--- config.mk ---
export PLATFORM = asap7
export DESIGN_NAME = decode_stage
export DESIGN_NICKNAME = d
export VERILOG_FILES = /design/src/rtl/decode_pkg.sv /design/src/rtl/regfile_scoreboard.sv /design/src/rtl/decode_stage.sv
export SDC_FILE = /design/constraint.sdc
export NUM_CORES = 1
export LEC_CHECK = 0
export ABC_AREA = 1
export BUFFER_PORTS_ARGS = -buffer_cell BUFx2_ASAP7_75t_R
export CORE_ASPECT_RATIO = 0.6
export CORE_MARGIN = 0.5
export CORE_UTILIZATION = 45
export CORNER = WC
export CTS_BUF_LIST = BUFx16f_ASAP7_75t_R
export DETAILED_ROUTE_END_ITERATION = 8
export PLACE_DENSITY = 0.74
export SYNTH_ARGS = -nofsm -noshare
export SYNTH_HDL_FRONTEND = slang
export SYNTH_SLANG_ARGS = --single-unit
--- constraint.sdc ---
# times in ps, capacitances in fF
create_clock -name clk -period 420 [get_ports clk]
set_input_delay 42 -clock clk [delete_from_list [all_inputs] [get_ports clk]]
set_output_delay 42 -clock clk [all_outputs]
set_load 1 [all_outputs]
--- src/rtl/decode_pkg.sv ---
// Shared constants and field helpers for the decode stage.
// Build with DECODE_SCOREBOARD_EN defined to enable the RAW-hazard scoreboard.
package decode_pkg;

  localparam int unsigned DEF_INSTRUCTION_WIDTH = 28;
  localparam int unsigned DEF_WIDTH_OPCODE      = 5;
  localparam int unsigned DEF_REGFILE_ADDR_BITS = 5;
  localparam int unsigned DEF_IMMEDIATE_WIDTH   = 8;
  localparam int unsigned DEF_DATA_WIDTH        = 32;
  localparam int unsigned DEF_NUM_INSTRUCTIONS  = 32;
  localparam int unsigned MASK_WIDTH            = 32;

  localparam int unsigned INSTR_NOP = 0;
  localparam int unsigned INSTR_ADD = 1;
  localparam int unsigned INSTR_LR  = 2;
  localparam int unsigned INSTR_SR  = 3;
  localparam int unsigned INSTR_LI  = 6;

  // Opcodes that write reg_dest (ADD, LR, LI) and that read it as accumulator/base (ADD, SR).
  localparam logic [MASK_WIDTH-1:0] DEF_WRITES_DEST_MASK = 32'h0000_0046;
  localparam logic [MASK_WIDTH-1:0] DEF_READS_DEST_MASK  = 32'h0000_000A;

  function automatic logic [31:0] field_extract(input logic [63:0] word,
                                                input int unsigned lsb,
                                                input int unsigned width);
    logic [63:0] shifted;
    logic [63:0] mask;
    shifted = word >> lsb;
    mask    = (64'd1 << width) - 64'd1;
    return 32'(shifted & mask);
  endfunction

endpackage

--- src/rtl/regfile_scoreboard.sv ---
// Pending-write bit per register with one set port, one clear port and two lookups.
// Register 0 is never marked pending; a same-cycle set and clear of one register leaves it set.
module regfile_scoreboard
  import decode_pkg::*;
#(
  parameter int unsigned ADDR_BITS = DEF_REGFILE_ADDR_BITS
) (
  input  logic                 clk,
  input  logic                 rst_n,
  input  logic                 i_set,
  input  logic [ADDR_BITS-1:0] i_set_addr,
  input  logic                 i_clr,
  input  logic [ADDR_BITS-1:0] i_clr_addr,
  input  logic [ADDR_BITS-1:0] i_rd0_addr,
  output logic                 o_rd0_pending_c,
  input  logic [ADDR_BITS-1:0] i_rd1_addr,
  output logic                 o_rd1_pending_c
);

  localparam int unsigned NUM_REGS = 2 ** ADDR_BITS;

  logic [NUM_REGS-1:0] r_pending;
  logic [NUM_REGS-1:0] w_set_mask;
  logic [NUM_REGS-1:0] w_clr_mask;

  always_comb begin
    w_set_mask = '0;
    w_clr_mask = '0;
    if (i_set && (i_set_addr != '0)) w_set_mask[i_set_addr] = 1'b1;
    if (i_clr)                       w_clr_mask[i_clr_addr] = 1'b1;
  end

  // Set applied after clear so a colliding issue keeps its pending bit.
  always_ff @(posedge clk or negedge rst_n) begin
    if (!rst_n) r_pending <= '0;
    else        r_pending <= (r_pending & ~w_clr_mask) | w_set_mask;
  end

  assign o_rd0_pending_c = r_pending[i_rd0_addr];
  assign o_rd1_pending_c = r_pending[i_rd1_addr];

endmodule

--- src/rtl/decode_stage.sv ---
// Registered decode stage between fetch and execute with valid/ready, flush and illegal detect.
// Define DECODE_SCOREBOARD_EN to add the RAW scoreboard stall; otherwise wb_* are ignored.
module decode_stage
  import decode_pkg::*;
#(
  parameter int unsigned INSTRUCTION_WIDTH = DEF_INSTRUCTION_WIDTH,
  parameter int unsigned WIDTH_OPCODE      = DEF_WIDTH_OPCODE,
  parameter int unsigned REGFILE_ADDR_BITS = DEF_REGFILE_ADDR_BITS,
  parameter int unsigned IMMEDIATE_WIDTH   = DEF_IMMEDIATE_WIDTH,
  parameter int unsigned DATA_WIDTH        = DEF_DATA_WIDTH,
  parameter int unsigned NUM_INSTRUCTIONS  = DEF_NUM_INSTRUCTIONS,
  parameter logic [MASK_WIDTH-1:0] WRITES_DEST_MASK = DEF_WRITES_DEST_MASK,
  parameter logic [MASK_WIDTH-1:0] READS_DEST_MASK  = DEF_READS_DEST_MASK
) (
  input  logic                         clk,
  input  logic                         rst_n,
  input  logic                         in_valid,
  input  logic [INSTRUCTION_WIDTH-1:0] in_instr,
  output logic                         in_ready,
  output logic                         out_valid,
  input  logic                         out_ready,
  output logic [WIDTH_OPCODE-1:0]      out_opcode,
  output logic [REGFILE_ADDR_BITS-1:0] out_reg_dest,
  output logic [REGFILE_ADDR_BITS-1:0] out_reg_source,
  output logic [DATA_WIDTH-1:0]        out_immediate,
  output logic [NUM_INSTRUCTIONS-1:0]  out_decoded,
  output logic                         out_illegal,
  input  logic                         flush,
  input  logic                         wb_valid,
  input  logic [REGFILE_ADDR_BITS-1:0] wb_addr
);

  localparam int unsigned OPCODE_LSB = INSTRUCTION_WIDTH - WIDTH_OPCODE;
  localparam int unsigned DEST_LSB   = OPCODE_LSB - REGFILE_ADDR_BITS;
  localparam int unsigned SRC_LSB    = DEST_LSB - REGFILE_ADDR_BITS;

  logic [WIDTH_OPCODE-1:0]      w_opcode;
  logic [REGFILE_ADDR_BITS-1:0] w_dest;
  logic [REGFILE_ADDR_BITS-1:0] w_src;
  logic [DATA_WIDTH-1:0]        w_imm;
  logic [NUM_INSTRUCTIONS-1:0]  w_decoded;
  logic                         w_illegal;
  logic                         w_hazard;
  logic                         w_accept;
  logic                         w_issue;

  assign w_opcode = WIDTH_OPCODE'(field_extract(64'(in_instr), OPCODE_LSB, WIDTH_OPCODE));
  assign w_dest   = REGFILE_ADDR_BITS'(field_extract(64'(in_instr), DEST_LSB, REGFILE_ADDR_BITS));
  assign w_src    = REGFILE_ADDR_BITS'(field_extract(64'(in_instr), SRC_LSB, REGFILE_ADDR_BITS));
  assign w_imm    = {{(DATA_WIDTH - IMMEDIATE_WIDTH){in_instr[IMMEDIATE_WIDTH-1]}},
                     in_instr[IMMEDIATE_WIDTH-1:0]};

  // An opcode outside the decoded range matches no bit, which is exactly the illegal case.
  always_comb begin
    w_decoded = '0;
    for (int unsigned k = 0; k < NUM_INSTRUCTIONS; k++) begin
      w_decoded[k] = (w_opcode == WIDTH_OPCODE'(k));
    end
  end

  assign w_illegal = ~|w_decoded;

`ifdef DECODE_SCOREBOARD_EN
  logic w_sb_set;
  logic w_src_pending;
  logic w_dest_pending;

  assign w_sb_set = w_issue & WRITES_DEST_MASK[out_opcode] & ~out_illegal;

  regfile_scoreboard #(
    .ADDR_BITS (REGFILE_ADDR_BITS)
  ) u_scoreboard (
    .clk             (clk),
    .rst_n           (rst_n),
    .i_set           (w_sb_set),
    .i_set_addr      (out_reg_dest),
    .i_clr           (wb_valid),
    .i_clr_addr      (wb_addr),
    .i_rd0_addr      (w_src),
    .o_rd0_pending_c (w_src_pending),
    .i_rd1_addr      (w_dest),
    .o_rd1_pending_c (w_dest_pending)
  );

  assign w_hazard = ((w_src != '0) & w_src_pending) |
                    ((w_dest != '0) & w_dest_pending & READS_DEST_MASK[w_opcode]);
`else
  logic w_unused_wb;
  assign w_unused_wb = ^{wb_valid, wb_addr};
  assign w_hazard    = 1'b0;
`endif

  assign in_ready = (~out_valid | out_ready) & ~w_hazard & ~flush;
  assign w_accept = in_valid & in_ready;
  assign w_issue  = out_valid & out_ready;

  // Output register: load on accept, drop on issue or flush, hold under backpressure.
  always_ff @(posedge clk or negedge rst_n) begin
    if (!rst_n) begin
      out_valid      <= 1'b0;
      out_opcode     <= '0;
      out_reg_dest   <= '0;
      out_reg_source <= '0;
      out_immediate  <= '0;
      out_decoded    <= '0;
      out_illegal    <= 1'b0;
    end else if (flush) begin
      out_valid <= 1'b0;
    end else if (w_accept) begin
      out_valid      <= 1'b1;
      out_opcode     <= w_opcode;
      out_reg_dest   <= w_dest;
      out_reg_source <= w_src;
      out_immediate  <= w_imm;
      out_decoded    <= w_decoded;
      out_illegal    <= w_illegal;
    end else if (w_issue) begin
      out_valid <= 1'b0;
    end
  end

endmodule

Word level (Yosys, flattened, before mapping)
Index checks and enable logic that the tools add are counted.
{ "totals": {"ff_bits": 57, "inputBits": 39} }
{ "classes": {"n_eq_ne": 31, "muxes": 3, "bitwise_logic": 6, "reduce_logical": 5} }
{ "op_table": {"columns": ["operator", "n"], "rows": [
  ["$eq 5x5->1 const B", 16],
  ["$eq 5x4->1 const B", 8],
  ["$reduce_or 32->1", 1],
  ["$eq 5x3->1 const B", 4],
  ["$eq 5x2->1 const B", 2],
  ["$eq 5x1->1 const B", 1],
  ["$logic_not 5->1", 1],
  ["$and 1x1->1", 3],
  ["$mux 1", 3],
  ["$reduce_bool 3->1", 1],
  ["$not 1->1", 2],
  ["$reduce_and 2->1", 1],
  ["$logic_not 1->1", 1],
  ["$or 1x1->1", 1]
]} }

Logic depth before layout (Yosys ltp)
{ "depth": {"ltp_word": 6, "depth_mapped": 7} }

Worst setup path before layout
No wires, ideal clock.
{ "synth_path": {"path_kind": "reg-to-reg", "from": "register out_valid", "to": "register, netlist name out_immediate[7]", "setup_ps": 36.9, "arrival_ps": 270.9, "required_time_ps": 383.1, "slack_ps": 112.1, "stages_incl_launch_ff": 6, "period_less_slack_ps": 307.9, "cell_sequence": "DFFASRHQNx1 > OAI21x1 > BUFx6f > BUFx3 > OAI21x1 > OAI21x1"} }
{ "synth_via": {"elab_chain_len": 5} }
{ "synth_lines": {"columns": ["item", "line_no", "rtl"], "rows": [
  ["from (decl)", "decode_stage.sv:20", "output logic out_valid,"],
  ["from (signal assigned)", "decode_stage.sv:100", "out_valid <= 1'b0;"],
  ["from (signal assigned)", "decode_stage.sv:108", "out_valid <= 1'b0;"],
  ["from (signal assigned)", "decode_stage.sv:110", "out_valid <= 1'b1;"],
  ["$not 1->1", "decode_stage.sv:93", "assign in_ready = (~out_valid | out_ready) & ~w_hazard & ~flush;"],
  ["$or 1x1->1", "decode_stage.sv:93", null],
  ["$and 1x1->1", "decode_stage.sv:93", null],
  ["$and 1x1->1", "decode_stage.sv:94", "assign w_accept = in_valid & in_ready;"],
  ["$reduce_and 2->1 (no source line)", null, null]
]} }
Every way passes these cells.
A chain may end at the register's enable or synchronous reset.

Final worst setup path
{ "layout_path": {"from": "register, netlist name out_immediate[7]", "to": "output port out_immediate[20]"} }
{ "layout_lines": {"columns": ["item", "line_no", "rtl"], "rows": [
  ["to (decl)", "decode_stage.sv:25", "output logic [DATA_WIDTH-1:0] out_immediate,"]
]} }
No word-level cell between the ends.

==> summary.md <==
| Metric | Value |
|---|---|
| Status | `finished, final reports clean` |
| CTS Sinks | `56` |
| GRT Total Usage | `0.0923` |
| Area of the multi-input gates | `19.4 µm²` |
| Comb pwr share | `0.285` |
| Wire per inst | `1.77 µm` |
| Fin cells | `533` |
| Area grow syn2layout | `19.5%` |
| FMAX | `2740 MHz` |
| Clock power share | `0.376` |
| Largest family of logic cells by synthesized area | `compound AO/OA/AOI/OAI gates` |
| Worst Setup Path Type | `reg -> out` |
| Aggregate global routing overflow | `0` |
| Worst vdd ir | `2.11 mV` |
| Port Buffers | `108` |
| Die width | `14.5 µm` |
| Power, Total | `0.294 mW` |
| Pleak | `567 nW` |
| CP max FO | `26` |
| #FFs+latches synth | `56` |
| Rel. slew slack | `0.181` |
| P_sw | `0.101 mW` |
| Routability Congestion | `0.533` |
| Required time of the worst setup path | `378 ps` |
| Largest net degree at the start of global routing | `57` |
| Post-Syn Instances | `346` |
| Fillers | `568` |
| Core ar. | `105 µm²` |
| Element type at the critical path end | `primary output` |
| First-pass GRT wire length | `1.54 mm` |
| Maximum clock insertion buffer count | `2` |
| M2 Wirelength | `347 µm` |
| Initial core utilization | `0.469` |
| CTS clk-pin slew, worst paths | `18 ps` |
| Avg Vias per Cell | `6.34` |
| Crit path launch type | `flip-flop` |
| Final Util | `0.560` |
| Internal power | `0.193 mW` |
| Die span in y | `9.11 µm` |
| Tcrit/Tclk final | `0.869` |
| Min-Delay Path Class | `in -> reg` |
| Pwr dens | `4990 nW/µm²` |
| XOR/XNOR Fraction of Synth Area | `0` |
| CTS H-tree depth | `2` |
| Vias in the first global route | `3224` |
| Post-synth cell types | `18` |
| Post-synthesis simple-gate area fraction | `0.132` |
| Share of layout cells above drive strength 1 | `0.282` |
| Final #Nets | `513` |
| # hold bufs at CTS | `0` |
| Die area | `132 µm²` |
| Adder-cell area share of the yosys netlist | `0` |
| # Max-Cap Violations | `0` |
| Worst Skew | `2.86 ps` |
| RSZ-0062 raised after global routing | `false` |
| Post-synthesis compound-gate area fraction | `0.262` |
| Share of total power in sequential cells | `0.339` |
| Worst skew pair latency | `56 ps` |
| Sequential fraction of the synthesis area | `0.430` |
| Final min period | `365 ps` |
| Switching Share | `0.342` |
| Final Setup Violations | `0` |
| N_diodes | `0` |
| Setup WS pre-CTS | `66.1 ps` |
| DRC | `0` |
| Yosys warning count | `1` |
| CTS Root Cell | `BUFx16f` |
| Routed vias | `3378` |
| Row count | `29` |
| Post-CTS setup buffer count | `0` |
| Drt total wl | `945 µm` |
| Router iterations before antenna repair | `4` |
| Final setup margin | `55.0 ps` |
| Syn Std Cell Area | `49.3 µm²` |
| FF+latch area | `21.2 µm²` |
| Number of gates resized after cts | `0` |
| Worst-margin pin slew | `262 ps` |
| Placed cell count | `525` |
| Syn avg cell area | `0.143 µm²` |
| Setup_tns | `0 ps` |
| M3 routed WL | `435 µm` |
| Number of buffers created by CTS | `5` |
| I/O pin count | `121` |
| Post-detail-place hpwl | `657 µm` |
| Final ANT Viol Nets | `0` |
| Reg2reg setup slack | `60 ps` |
| Hold Violations, Final | `0` |
| DR iter-0 viols | `124` |
| DR WL M4 | `124 µm` |
| Crit path arrival time | `323 ps` |
| Slew Viols, Final | `0` |
| TritonCTS clock tree | `done` |
final cells by class:
cell class                 count  share of cell area
sequential                    56               0.360
multi-input combinational    157               0.330
timing repair buffer         115               0.146
inverter                      82              0.0626
tie                           57              0.0423
tap                           58              0.0287
clock buffer                   5              0.0272
clock inverter                 3             0.00297
registers in the layout (all words and copies together), names as in the netlist:
name / cells
out_reg_source: 5
out_immediate: 8
out_reg_dest: 5
out_decoded: 32
out_valid: 1
out_opcode: 5
critical path, cell delays in order (launching register included):
cell and delay [ps]:
DFFASRHQNx1 84, INVx1 112, BUFx2 69
stage by stage:
step	area, µm²	hold WS (ps)
2_1_floorplan	51.7	13.8
3_3_place_gp	57.2	73.8
3_5_place_dp	57.2	74.1
4_1_cts	59.0	10.7
5_1_grt	59.0	10.4
6_report	59.0	11.5
kinds of logic after synthesis:
logic type      after synthesis
flops                        56
simple gates                 46
buf+inv                     131
other cells                   2
compound gates              111
power by group through the flow:
stage / Clock, mW / Sequential (mW) / Combinational (mW)
after floorplan: 0 / 0.101 / 0.0662
after global placement: 0 / 0.101 / 0.0831
after detailed placement: 0 / 0.101 / 0.0843
after CTS: 0.112 / 0.0997 / 0.0845
after global routing: 0.115 / 0.100 / 0.0892
final: 0.111 / 0.0996 / 0.0839
synthesized netlist by cell type:
library cell	count	area, µm²
OAI21x1	111	12.9
INVx1	78	3.41
DFFASRHQNx1	56	21.2
BUFx2	30	2.19
NAND3x1	30	4.81
BUFx3	11	0.962
BUFx12f	5	1.31
NAND2x1	5	0.437
NOR2x2	4	0.583
BUFx6f	3	0.437
INVx2	3	0.175
NOR2x1	3	0.262
AND2x2	2	0.175
INVx4	1	0.0875
NAND2x2	1	0.146
OR3x1	1	0.0875
TIEHIx1	1	0.0437
TIELOx1	1	0.0437
cells in the final DEF (no fill, tap or decap), drive strengths merged:
cell	instances
BUF	120
OAI21	111
INV	85
DFFASRHQN	56
TIEHI	56
NAND3	30
NOR2	7
NAND2	6
AND2	2
OR3	1
TIELO	1
path summary, 6_finish.rpt:
check                                              from                             to  depth (start not counted)
setup reg to reg                  out_valid$_DFFE_PN0P_    out_decoded[14]$_DFFE_PN0P_                          4
min in group asynchronous                         rst_n  out_reg_source[4]$_DFFE_PN0P_                          1
hold / removal                             in_instr[17]  out_reg_source[4]$_DFFE_PN0P_                          3
setup / recovery           out_immediate[7]$_DFFE_PN0P_              out_immediate[20]                          2
hold reg to reg              out_decoded[9]$_DFFE_PN0P_     out_decoded[9]$_DFFE_PN0P_                          3
max in group asynchronous                         rst_n    out_reg_dest[2]$_DFFE_PN0P_                          2
layer usage:
layer / share of wire / up-vias / track usage
M1: - / 1245 / -
M2: 0.37 / 1826 / 0.212
M3: 0.46 / 240 / 0.177
M4: 0.13 / 67 / 0.0362
M5: 0.040 / 0 / 0.0249
M6: 0 / 0 / 0
M7: 0 / - / 0
Power figures use the tool's default switching activity.
